File: config.mk
export PLATFORM = ihp-sg13g2
export DESIGN_NAME = controle_multiciclo
export DESIGN_NICKNAME = d
export VERILOG_FILES = /design/src/rtl/controle_multiciclo.sv
export SDC_FILE = /design/constraint.sdc
export NUM_CORES = 1
export LEC_CHECK = 0
export ABC_AREA = 1
export BUFFER_PORTS_ARGS = -buffer_cell sg13g2_buf_2
export CAP_MARGIN = 20
export CORE_AREA = 20 20 83 86
export CTS_BUF_LIST = sg13g2_buf_8
export DETAILED_ROUTE_END_ITERATION = 7
export DIE_AREA = 0 0 103 106
export SLEW_MARGIN = 30
export SYNTH_ARGS = -nofsm -noshare
export SYNTH_HDL_FRONTEND = slang
export SYNTH_SLANG_ARGS = --single-unit
File: constraint.sdc
create_clock -name clock -period 0.8 [get_ports clock]
set_input_delay 0.16 -clock clock [delete_from_list [all_inputs] [get_ports clock]]
set_output_delay 0.16 -clock clock [all_outputs]
set_load 0.005 [all_outputs]
File: src/rtl/controle_multiciclo.sv
// Multicycle MIPS control unit: sequences fetch, decode, execute,
// memory and writeback; drives datapath enables, mux selects, ALU op.
//
// Ports:
//   clock, reset        rising-edge clock, synchronous active-high reset
//   opcode, funct       instruction fields from IR
//   zero                ALU zero flag (gates branch PC write)
//   memPronto           shared memory finished current access
//   pcEscreve .. pcFonte  datapath enables and mux selects
//   unidadeControle     ALU op (0 AND,1 OR,2 ADD,3 SUB,4 SLT,5 NOR)
//   estado              current state (debug)
//   instrInvalida       pulse in decode on unsupported instruction
module controle_multiciclo #(
  parameter int LARGURA_ESTADO = 4
) (
  input  logic                      clock,
  input  logic                      reset,
  input  logic [5:0]                opcode,
  input  logic [5:0]                funct,
  input  logic                      zero,
  input  logic                      memPronto,
  output logic                      pcEscreve,
  output logic                      iouD,
  output logic                      memLe,
  output logic                      memEscreve,
  output logic                      irEscreve,
  output logic                      regDst,
  output logic                      memParaReg,
  output logic                      regEscreve,
  output logic                      aluFonteA,
  output logic [1:0]                aluFonteB,
  output logic [1:0]                pcFonte,
  output logic [3:0]                unidadeControle,
  output logic [LARGURA_ESTADO-1:0] estado,
  output logic                      instrInvalida
);

  typedef enum logic [LARGURA_ESTADO-1:0] {
    BUSCA        = LARGURA_ESTADO'(0),
    DECODIFICA   = LARGURA_ESTADO'(1),
    CALC_END     = LARGURA_ESTADO'(2),
    LE_MEM       = LARGURA_ESTADO'(3),
    ESCRITA_MEM  = LARGURA_ESTADO'(4),
    ESCREVE_MEM  = LARGURA_ESTADO'(5),
    EXEC_R       = LARGURA_ESTADO'(6),
    ESCRITA_R    = LARGURA_ESTADO'(7),
    DESVIO       = LARGURA_ESTADO'(8),
    SALTO        = LARGURA_ESTADO'(9),
    EXEC_ADDI    = LARGURA_ESTADO'(10),
    ESCRITA_ADDI = LARGURA_ESTADO'(11)
  } estado_t;

  localparam logic [5:0] OP_R    = 6'b000000;
  localparam logic [5:0] OP_LW   = 6'b100011;
  localparam logic [5:0] OP_SW   = 6'b101011;
  localparam logic [5:0] OP_BEQ  = 6'b000100;
  localparam logic [5:0] OP_J    = 6'b000010;
  localparam logic [5:0] OP_ADDI = 6'b001000;

  estado_t     r_estado;
  estado_t     w_prox;
  logic [3:0]  w_aluR;
  logic        w_functOk;

  // R-type funct decode shared by decode (validity) and execute (ALU op)
  always_comb begin
    w_functOk = 1'b1;
    w_aluR    = 4'd2;
    case (funct)
      6'b100000: w_aluR = 4'd2;
      6'b100010: w_aluR = 4'd3;
      6'b100100: w_aluR = 4'd0;
      6'b100101: w_aluR = 4'd1;
      6'b101010: w_aluR = 4'd4;
      6'b100111: w_aluR = 4'd5;
      default:   w_functOk = 1'b0;
    endcase
  end

  always_ff @(posedge clock) begin
    if (reset) r_estado <= BUSCA;
    else       r_estado <= w_prox;
  end

  always_comb begin
    w_prox          = BUSCA;
    pcEscreve       = 1'b0;
    iouD            = 1'b0;
    memLe           = 1'b0;
    memEscreve      = 1'b0;
    irEscreve       = 1'b0;
    regDst          = 1'b0;
    memParaReg      = 1'b0;
    regEscreve      = 1'b0;
    aluFonteA       = 1'b0;
    aluFonteB       = 2'b00;
    pcFonte         = 2'b00;
    unidadeControle = 4'd2;
    instrInvalida   = 1'b0;
    case (r_estado)
      BUSCA: begin
        memLe     = 1'b1;
        aluFonteB = 2'b01;
        irEscreve = memPronto;
        pcEscreve = memPronto;
        w_prox    = memPronto ? DECODIFICA : BUSCA;
      end
      DECODIFICA: begin
        // branch target is precomputed here into ALUOut
        aluFonteB = 2'b11;
        unique case (1'b1)
          (opcode == OP_R) && w_functOk: w_prox = EXEC_R;
          (opcode == OP_LW),
          (opcode == OP_SW):             w_prox = CALC_END;
          (opcode == OP_BEQ):            w_prox = DESVIO;
          (opcode == OP_J):              w_prox = SALTO;
          (opcode == OP_ADDI):           w_prox = EXEC_ADDI;
          default:                       instrInvalida = 1'b1;
        endcase
      end
      CALC_END: begin
        aluFonteA = 1'b1;
        aluFonteB = 2'b10;
        w_prox    = (opcode == OP_LW) ? LE_MEM : ESCREVE_MEM;
      end
      LE_MEM: begin
        iouD   = 1'b1;
        memLe  = 1'b1;
        w_prox = memPronto ? ESCRITA_MEM : LE_MEM;
      end
      ESCRITA_MEM: begin
        memParaReg = 1'b1;
        regEscreve = 1'b1;
      end
      ESCREVE_MEM: begin
        iouD       = 1'b1;
        memEscreve = 1'b1;
        w_prox     = memPronto ? BUSCA : ESCREVE_MEM;
      end
      EXEC_R: begin
        aluFonteA       = 1'b1;
        unidadeControle = w_aluR;
        w_prox          = ESCRITA_R;
      end
      ESCRITA_R: begin
        regDst     = 1'b1;
        regEscreve = 1'b1;
      end
      DESVIO: begin
        aluFonteA       = 1'b1;
        unidadeControle = 4'd3;
        pcFonte         = 2'b01;
        pcEscreve       = zero;
      end
      SALTO: begin
        pcFonte   = 2'b10;
        pcEscreve = 1'b1;
      end
      EXEC_ADDI: begin
        aluFonteA = 1'b1;
        aluFonteB = 2'b10;
        w_prox    = ESCRITA_ADDI;
      end
      ESCRITA_ADDI: regEscreve = 1'b1;
      default: ;
    endcase
    // reset suppresses every side effect of the current state
    if (reset) begin
      pcEscreve     = 1'b0;
      memLe         = 1'b0;
      memEscreve    = 1'b0;
      irEscreve     = 1'b0;
      regEscreve    = 1'b0;
      instrInvalida = 1'b0;
    end
  end

  assign estado = r_estado;

endmodule

==> results of run 1 <==
power by group:
group / internal (W) / switching [W]
Clock: 0.000278 / 0.0000822
Combinational: 0.0000846 / 0.0000800
Sequential: 0.000278 / 0.00000420
synth_stat cells, drive strengths merged:
master / instances
a21o: 2
a21oi: 11
and2: 1
buf: 1
dfrbpq: 4
inv: 24
nand2: 21
nand2b: 5
nand3: 14
nand3b: 1
nand4: 1
nor2: 17
nor2b: 6
nor3: 5
o21ai: 4
tiehi: 1
tielo: 1
per-layer routing:
| layer | vias up | GRT usage, % | wire length (µm) |
|---|---|---|---|
| Metal5 | - | 0 | 0 |
| Metal2 | 455 | 14.48 | 2130 |
| Metal4 | 0 | 0 | 173 |
| Metal3 | 28 | 7.011 | 1593 |
| Metal1 | 592 | - | - |
through the flow:
| stage | total power, W | TNS (ns) | worst slack, ns | cell area, µm² |
|---|---|---|---|---|
| floorplan | 0.0003423 | -0.003648 | -0.003648 | 1192 |
| global placement | 0.0004281 | -1.036 | -0.1038 | 1898 |
| detailed placement | 0.0004327 | -1.283 | -0.1369 | 1898 |
| CTS | 0.0008036 | -2.987 | -0.1952 | 2141 |
| global route | 0.0008551 | -4.344 | -0.2544 | 2208 |
| finish | 0.0008068 | -3.248 | -0.2091 | 2208 |
how the worst min path moves through the flow:
stage	slack, ns	depth (start not counted)	start	end
after floorplan	0.34	3	reset	estado[3]
after global placement	0.49	5	estado[1]	estado[3]
after detailed placement	0.48	5	estado[1]	estado[3]
after CTS	0.39	5	funct[5]	estado[1]
after global routing	0.42	5	funct[5]	estado[1]
final	0.39	6	opcode[3]	estado[1]
timing repair:
action,in CTS,in global routing
setup buffers,11,6
gates resized for setup,23,6
pin swaps,8,4
setup endpoints to repair,21,21
kinds of logic (layout without fill, tap and decap cells):
group,count (synthesis),after routing,synth area share [%]
AND/OR/NAND/NOR,71,71,54.34
buffers and inverters,25,131,13.27
AO/OA/AOI/OAI,17,17,14.06
flip-flops,4,4,17.06
other,2,5,1.264
tightest hold or removal path, delay by kind of cell:
family / cells / cell delay, ns
buffers and inverters: 2 / 0.09
AND/OR/NAND/NOR: 3 / 0.17
AO/OA/AOI/OAI: 1 / 0.06
final cells by class:
| cell class | instances | area (µm²) | area share, % |
|---|---|---|---|
| sequential | 4 | 203.2 | 9.203 |
| tie | 5 | 36.29 | 1.643 |
| timing repair buffer | 103 | 876.4 | 39.69 |
| inverter | 24 | 159.7 | 7.231 |
| clock inverter | 1 | 5.443 | 0.2465 |
| multi-input combinational | 88 | 856.4 | 38.78 |
| clock buffer | 3 | 70.76 | 3.205 |
==> metrics.csv, run 1 <==
stage,metric,value,unit
critical_path,cp_max_fo,3,
critical_path,r2r-start,estado[1],
cells_and_area,final_common_cell,buf_1,
grt,grt_pass1_vias,1062,
grt,gr-total-overflow,0,
synthesis,ys_ff_latch,4,
cells_and_area,final_util,58.51,%
grt,grt_pass1_wl,6220,µm
place,dp_cells,209,
sta,tightestPinTransition,0.1815,ns
cells_and_area,num-fill-cells,235,
sta,drv_fanout,0,
die,start_util,30.43,%
critical_path,worstSetupEndpoint,pcEscreve,
sta,relSlewSlack,92.76,%
synthesis,synth_cells,119,
power,leakagePower,110.8,nW
die,ios,38,
power,irDropWorstVdd,0.003132,V
cells_and_area,syn2layout_area_growth,92.26,%
cts,clkSlewWorstSetupHoldPaths,0.02,ns
run_status,violations,setup timing,
critical_path,crit_family,flip-flops,
critical_path,cp.depth,6,
cells_and_area,diodes,0,
sta,fin_skew,0.002027,ns
detailed_routing,post-route-drc-count,0,
die,core-area,3774,µm²
detailed_routing,wl_per_cell,17.09,µm
synthesis,yosysWarnings,1,
die,taps,0,
die,chipHeight,106,µm
cts,cts-root-buf,buf_8,
detailed_routing,firstDrtPassIters,4,
cts,cts_tree,done,
critical_path,slowest_stage,dfrbpq_2,
detailed_routing,vias_per_cell,4.715,
critical_path,r2r_end,estado[2],
cells_and_area,largest_reg_flops,4,
place,io_buffer_count,36,
grt,antenna_found_initial,0,
die,die_w,103,µm
sta,whs,0.3897,ns
cts,cts_buffers,3,
critical_path,required,0.64,ns
run_status,outcome,finished with violations,
die,die_area,10920,µm²
cells_and_area,layout-drive-gt1-share,40.79,%
cts,cts.hold.buffers_added,0,
critical_path,critPathKind,reg2out,
sta,post-route-min-period,1.009,ns
cts,htreeDepth,1,
critical_path,critPathMaxStageDelay,0.19,ns
synthesis,ys_seq_area_share,17.06,%
synthesis,synth_top_area_share,17.06,%
cells_and_area,stdcell_count,228,
detailed_routing,wirelength,3897,µm
synthesis,synthTopCellsByArea,"dfrbpq_1 (17%), nand3_1 (11%), nand2_1 (11%)",
critical_path,regToRegSetupSlack,-0.17,ns
synthesis,yosysTopAreaCell,dfrbpq_1,
cts,clk_latency,0.12,ns
sta,hold_viol_final,0,
grt,grt_max_degree,7,
critical_path,cp-start-kind,flip-flop,
grt,grtUsageTotal,5.086,%
critical_path,arrival,0.85,ns
place,dp_hpwl,3152,µm
sta,setup_viol,20,
critical_path,worst-path-buf-inv,2,
power,powerDensity,365.4,nW/µm²
synthesis,avgSynthCellArea,9.651,µm²
min_path,hp-class,in2reg,
detailed_routing,route.vias.total,1075,
sta,timing.fmax,0.9910,GHz
cts,cts.sink_count,4,
detailed_routing,drtAntennaViolNets,0,
sta,rsz0062_at_grt,yes,
die,rows,16,
critical_path,crit_chain,buf_2 > nand2_2 > nor3_2 > a21oi_1 > a21oi_1 > buf_2,
cells_and_area,layout_common_cells,"buf_1 (56), buf_2 (44), nand3_1 (14)",
detailed_routing,drtIter0Drc,51,
place,place.gp.congestion,0.5462,
sta,finalWorstSetupSlack,-0.2091,ns
sta,post-route-period-util,126.1,%
critical_path,worstRegToRegCells,9,
sta,slew_viol_final,0,
synthesis,syn-cell-area,1149,µm²
critical_path,cp-end-kind,primary output,
cts,clock_path_buffers,2,
critical_path,cp-startpoint,estado[3],
cells_and_area,nNetsFinal,245,
flow_run,max_cap_viol_count,0,
synthesis,yosysUniqueCellTypes,22,
Power figures use the tool's default switching activity.
==> inputs of run 2 (changes only) <==
CAP_MARGIN = 15   (was 20)
clock period = 0.85 ns   (was 0.8 ns; I/O delays follow)
==> metrics.csv, run 2 (synthesized netlist as in run 1, its figures left out) <==
stage,metric,value,unit,change
sta,tns,-2.086,ns,+1.162 ns
critical_path,crit_chain,inv_4 > nand2_2 > buf_8 > nor2_2 > inv_2 > buf_1 > nor2_1 > buf_2,,
sta,slew_viol_final,0,,unchanged
power,swShare,19.36,%,-1.3 points
detailed_routing,route.vias.total,1029,,-4.3%
sta,setup_viol,21,,+5.0%
min_path,hp-class,in2reg,,
detailed_routing,post-route-drc-count,0,,unchanged
cts,cts.sink_count,4,,unchanged
detailed_routing,wirelength,3991,µm,+2.4%
detailed_routing,wl_per_cell,18.06,µm,+5.7%
cells_and_area,layout-drive-gt1-share,42.99,%,+2.2 points
die,die_w,103,µm,unchanged
cts,clk_latency,0.12,ns,about the same
cells_and_area,largest_reg_flops,4,,unchanged
critical_path,slowest_stage,dfrbpq_2,,
detailed_routing,vias_per_cell,4.656,,-1.2%
sta,fin_skew,0.002076,ns,+0.00004880 ns
cts,cts_tree,done,,
power,switchingPower,0.0001439,W,-13%
run_status,violations,setup timing,,
critical_path,regToRegSetupSlack,-0.13,ns,+0.04 ns
detailed_routing,drtAntennaViolNets,0,,unchanged
die,taps,0,,unchanged
critical_path,arrival,0.84,ns,about the same
power,irDropWorstVdd,0.007030,V,+120%
power,power_frac_clock,43.9,%,-0.8 points
critical_path,critPathKind,reg2out,,
grt,grt_max_degree,6,,-1
grt,grt_pass1_wl,6732,µm,+8.2%
sta,hold_viol_final,0,,unchanged
critical_path,required,0.68,ns,+0.04 ns
flow_run,max_cap_viol_count,0,,unchanged
cts,clkSlewWorstSetupHoldPaths,0.02,ns,about the same
power,leakagePower,113.6,nW,+2.6%
power,combPwrFrac,20.4,%,about the same
cells_and_area,nNetsFinal,238,,-2.9%
cells_and_area,diodes,0,,unchanged
grt,grt_pass1_vias,1050,,-1.1%
critical_path,cp-end-kind,primary output,,
die,die_area,10920,µm²,unchanged
sta,drv_fanout,0,,unchanged
power,seq_power_share,35.7,%,+0.8 points
grt,antenna_found_initial,0,,unchanged
die,rows,16,,unchanged
sta,post-route-period-util,118.9,%,
critical_path,cp_max_fo,4,,+1
grt,gr-total-overflow,0,,unchanged
critical_path,critPathMaxStageDelay,0.21,ns,+0.02 ns
detailed_routing,firstDrtPassIters,4,,unchanged
cts,clock_path_buffers,2,,unchanged
min_path,hold_depth,5,,-1
critical_path,crit_family,buffers and inverters,,
power,p_int,0.0005996,W,-6.4%
die,start_util,30.43,%,unchanged
cells_and_area,syn2layout_area_growth,87.20,%,
cells_and_area,final_util,56.97,%,-1.5 points
sta,relSlewSlack,92.20,%,-0.56 points
place,io_buffer_count,36,,unchanged
sta,post-route-min-period,1.011,ns,
critical_path,worst-path-buf-inv,5,,+3
cts,cts-root-buf,buf_8,,
place,place.gp.congestion,0.5305,,-2.9%
critical_path,worstRegToRegCells,9,,unchanged
die,core-area,3774,µm²,unchanged
run_status,outcome,finished with violations,,
power,powerDensity,345.9,nW/µm²,-5.3%
die,chipHeight,106,µm,unchanged
cts,cts_buffers,3,,unchanged
sta,tightestPinTransition,0.1956,ns,+0.01410 ns
place,dp_hpwl,3321,µm,+5.4%
die,ios,38,,unchanged
sta,timing.fmax,0.9894,GHz,
cells_and_area,layout_common_cells,"buf_1 (48), buf_2 (46), nand3_1 (14)",,
sta,rsz0062_at_grt,yes,,
cells_and_area,final_common_cell,buf_1,,
cts,htreeDepth,1,,unchanged
critical_path,cp-start-kind,flip-flop,,
critical_path,cp.depth,8,,+2
sta,finalWorstSetupSlack,-0.1607,ns,+0.04843 ns
detailed_routing,drtIter0Drc,65,,+27%
grt,grtUsageTotal,5.385,%,+0.30 points
place,dpl_worst_slack,-0.1088,ns,+0.02806 ns
## run 2: cell count changes in the layout (fill, tap and decap cells not counted), sizes merged
| cell | before | now |
|---|---|---|
| buf | 106 | 99 |
## run 2: layout make-up
class                   count  area, µm²
fillers                   243       1624
flip-flops and latches      4      203.2
inverters                  24      161.5
repair buffers             96      812.9
multi-input cells          88      860.0
tie cells                   5      36.29
clock inverters             1      5.443
clock buffers               3      70.76
## run 2: final timing paths
| path | startpoint | end |
|---|---|---|
| worst max-delay path | estado[3] | memEscreve |
| worst min-delay path | funct[5] | estado[2] |
| worst max register to register | estado[3] | estado[0] |
| worst min register to register | estado[1] | estado[3] |
## run 2: metal layers
metal	global-route usage (%)	up-vias	wire [µm]
Metal3	5.892	26	1346
Metal5	0	-	0
Metal4	0.1379	0	141
Metal2	17.33	426	2503
Metal1	-	577	-
## run 2: metrics by stage
step / cell area, µm² / total power [W] / hold WS (ns) / instances
5_1_grt: 2150 / 0.0007749 / 0.4249 / 221
2_1_floorplan: 1176 / 0.0003208 / 0.3469 / 122
6_report: 2150 / 0.0007437 / 0.3987 / 221
3_3_place_gp: 1849 / 0.0004022 / 0.5011 / 205
3_5_place_dp: 1849 / 0.0004064 / 0.5045 / 205
4_1_cts: 2105 / 0.0007442 / 0.3984 / 219
## run 2: power groups by stage
stage               sequential [W]  combinational [W]  clock, W
detailed placement        0.000266           0.000140         0
global placement          0.000266           0.000136         0
finish                    0.000265           0.000152  0.000326
CTS                       0.000265           0.000150  0.000329
floorplan                 0.000266          0.0000546         0
global route              0.000266           0.000172  0.000337
## run 2: worst reg2reg max path, stage delays in order, from the launching register on
cell      delay, ns
dfrbpq_2       0.21
inv_4          0.04
nand2_2        0.07
buf_8          0.09
nor2_2         0.07
inv_2          0.05
buf_2          0.08
nand2_2        0.03
o21ai_1        0.12
a21oi_1        0.10
## run 2: what timing repair did
| item | 4_1_cts | 5_1_grt |
|---|---|---|
| setup buffers | 11 | 2 |
| gates resized for setup | 32 | 6 |
| hold buffers | 0 | 0 |
| pin swaps | 13 | 5 |
| endpoints found under the setup margin | 21 | 21 |
| gates cloned | 0 | 0 |
| endpoints found under the hold margin | 0 | 0 |
==> inputs of run 3 (changes only) <==
--- a/config.mk
+++ b/config.mk
@@ -14,2 +14,3 @@
 export DIE_AREA = 0 0 103 106
+export PLACE_DENSITY = 0.65
 export SLEW_MARGIN = 30
==> constraint.sdc (replaced) <==
create_clock -name clock -period 1.2 [get_ports clock]
set_input_delay 0.12 -clock clock [delete_from_list [all_inputs] [get_ports clock]]
set_output_delay 0.12 -clock clock [all_outputs]
set_load 0.005 [all_outputs]
==> metrics.csv, run 3 (synthesized netlist as in run 1, its figures left out) <==
stage,metric,value,unit,change
run_status,outcome,completed,,
critical_path,required,1.08,ns,+0.40 ns
sta,finalWorstSetupSlack,0.1001,ns,+0.2608 ns
detailed_routing,post-route-drc-count,0,,unchanged
die,chipHeight,106,µm,unchanged
grt,grt_max_degree,8,,+2
detailed_routing,wl_per_cell,20.00,µm,+11%
die,die_w,103,µm,unchanged
cts,clk_latency,0.12,ns,about the same
place,dpl_worst_slack,0.2146,ns,+0.3234 ns
sta,rsz0062_at_grt,no,,
critical_path,critPathMaxStageDelay,0.25,ns,+0.04 ns
die,start_util,30.43,%,unchanged
die,ios,38,,unchanged
cts,htreeDepth,1,,unchanged
die,rows,16,,unchanged
power,irDropWorstVdd,0.003516,V,-50%
sta,tightestPinTransition,0.2072,ns,+0.01163 ns
min_path,hold_end,estado[0],,
cells_and_area,layout-drive-gt1-share,35.00,%,-8.0 points
detailed_routing,drtAntennaViolNets,0,,unchanged
critical_path,crit_path_frequent_cell,inv_1,,
critical_path,r2r_end,estado[0],,
sta,tns,0,ns,+2.086 ns
grt,grtUsageTotal,4.210,%,-1.2 points
sta,slew_viol_final,0,,unchanged
grt,gr-total-overflow,0,,unchanged
critical_path,r2r-start,estado[1],,
min_path,hp-class,in2reg,,
cells_and_area,diodes,0,,unchanged
critical_path,crit_chain,nand2_1 > inv_1 > nand2_2 > nor2_1 > inv_1 > a21o_1 > buf_2,,
critical_path,worstRegToRegCells,7,,-2
detailed_routing,metal3WireLength,1181,µm,-12%
place,io_buffer_count,36,,unchanged
die,die_area,10920,µm²,unchanged
flow_run,max_cap_viol_count,0,,unchanged
critical_path,slowest_stage,dfrbpq_1,,
critical_path,arrival,0.98,ns,+0.14 ns
grt,grt_pass1_vias,853,,-19%
detailed_routing,wirelength,3200,µm,-20%
sta,relSlewSlack,91.74,%,-0.46 points
cells_and_area,layout_common_cells,"buf_2 (36), inv_1 (18), nand2_1 (17)",,
sta,post-route-min-period,1.100,ns,
place,dp_hpwl,2874,µm,-13%
power,leakagePower,140.9,nW,+24%
cts,ctsResizeCount,0,,-100%
detailed_routing,top_layer,Metal4,,
detailed_routing,drt-metal2-wl,2007,µm,-20%
critical_path,crit_family,simple AND/OR/NAND/NOR gates,,
cts,cts_buffers,3,,unchanged
critical_path,worst-path-buf-inv,3,,-2
die,core-area,3774,µm²,unchanged
cts,cts.sink_count,4,,unchanged
min_path,hold_path_startpoint,opcode[1],,
critical_path,cp-end-kind,primary output,,
grt,grt_pass1_wl,5140,µm,-24%
sta,setup_viol,0,,-100%
power,powerDensity,316.4,nW/µm²,-8.5%
min_path,hold_depth,5,,unchanged
sta,post-route-period-util,91.66,%,
place,place.gp.congestion,0.5399,,+1.8%
detailed_routing,drtIter0Drc,44,,-32%
cells_and_area,syn2layout_area_growth,36.02,%,
sta,hold_viol_final,0,,unchanged
die,taps,0,,unchanged
critical_path,regToRegSetupSlack,0.26,ns,+0.39 ns
sta,fin_skew,0.0001930,ns,-0.001883 ns
critical_path,cp-start-kind,flip-flop,,
detailed_routing,wl_metal4,11,µm,-92%
cts,clock_path_buffers,2,,unchanged
detailed_routing,firstDrtPassIters,4,,unchanged
critical_path,cp_max_fo,7,,+3
cts,cts.hold.buffers_added,0,,unchanged
cts,postCtsSetupRepairBufs,0,,-11
grt,antenna_found_initial,0,,unchanged
cts,cts_tree,done,,
detailed_routing,vias_per_cell,5.038,,+8.2%
cells_and_area,final_common_cell,buf_2,,
detailed_routing,route.vias.total,806,,-22%
sta,timing.fmax,0.9092,GHz,
sta,drv_fanout,0,,unchanged
cts,cts-root-buf,buf_8,,
cells_and_area,largest_reg_flops,4,,unchanged
critical_path,critPathKind,reg2out,,
cells_and_area,nNetsFinal,178,,-25%
cts,clkSlewWorstSetupHoldPaths,0.02,ns,about the same
==> run 3: worst max-delay path by stage <==
stage                              end  cells after the start  slack (ns)  startpoint
finish              unidadeControle[1]                      7        0.10   estado[1]
global route             instrInvalida                      8       0.003   estado[1]
CTS                      instrInvalida                      7        0.08   estado[0]
detailed placement       instrInvalida                      7        0.21   estado[0]
global placement         instrInvalida                      7        0.25   estado[0]
floorplan                    estado[1]                      8        0.36   estado[0]
==> run 3: routing by layer <==
layer | GRT usage (%) | vias up
Metal5 | 0 | -
Metal4 | 0 | 0
Metal3 | 5.398 | 2
Metal2 | 12.55 | 353
Metal1 | - | 451
==> run 3: power breakdown <==
group,total [W],switching (W),internal [W]
sequential,0.000188,0.00000317,0.000185
clock,0.000228,0.0000455,0.000183
combinational,0.0000782,0.0000425,0.0000356
total,0.000494,0.0000912,0.000403
==> run 3: area by class of cell <==
class | count | area [µm²]
Sequential cell | 4 | 197.8
Fill cell | 274 | 2212
Clock buffer | 3 | 70.76
Inverter | 24 | 145.2
Multi-Input combinational cell | 88 | 785.6
Tie cell | 5 | 36.29
Timing Repair Buffer | 36 | 326.6
==> run 3: tightest hold or removal path: stages <==
cell	delay, ns
buf_2	0.07
inv_1	0.04
nor3_1	0.05
nand2_1	0.04
a21oi_1	0.06
==> run 3: stage by stage <==
step	total power [W]	cells	hold WS [ns]	util (%)	cell area, µm²
6_report	0.0004942	160	0.3104	41.39	1562
5_1_grt	0.0005133	160	0.3569	41.39	1562
4_1_cts	0.0004973	160	0.3083	41.35	1560
3_5_place_dp	0.0002656	157	0.4070	39.47	1490
3_3_place_gp	0.0002631	157	0.4020	39.47	1490
2_1_floorplan	0.0002263	122	0.2649	-	1170
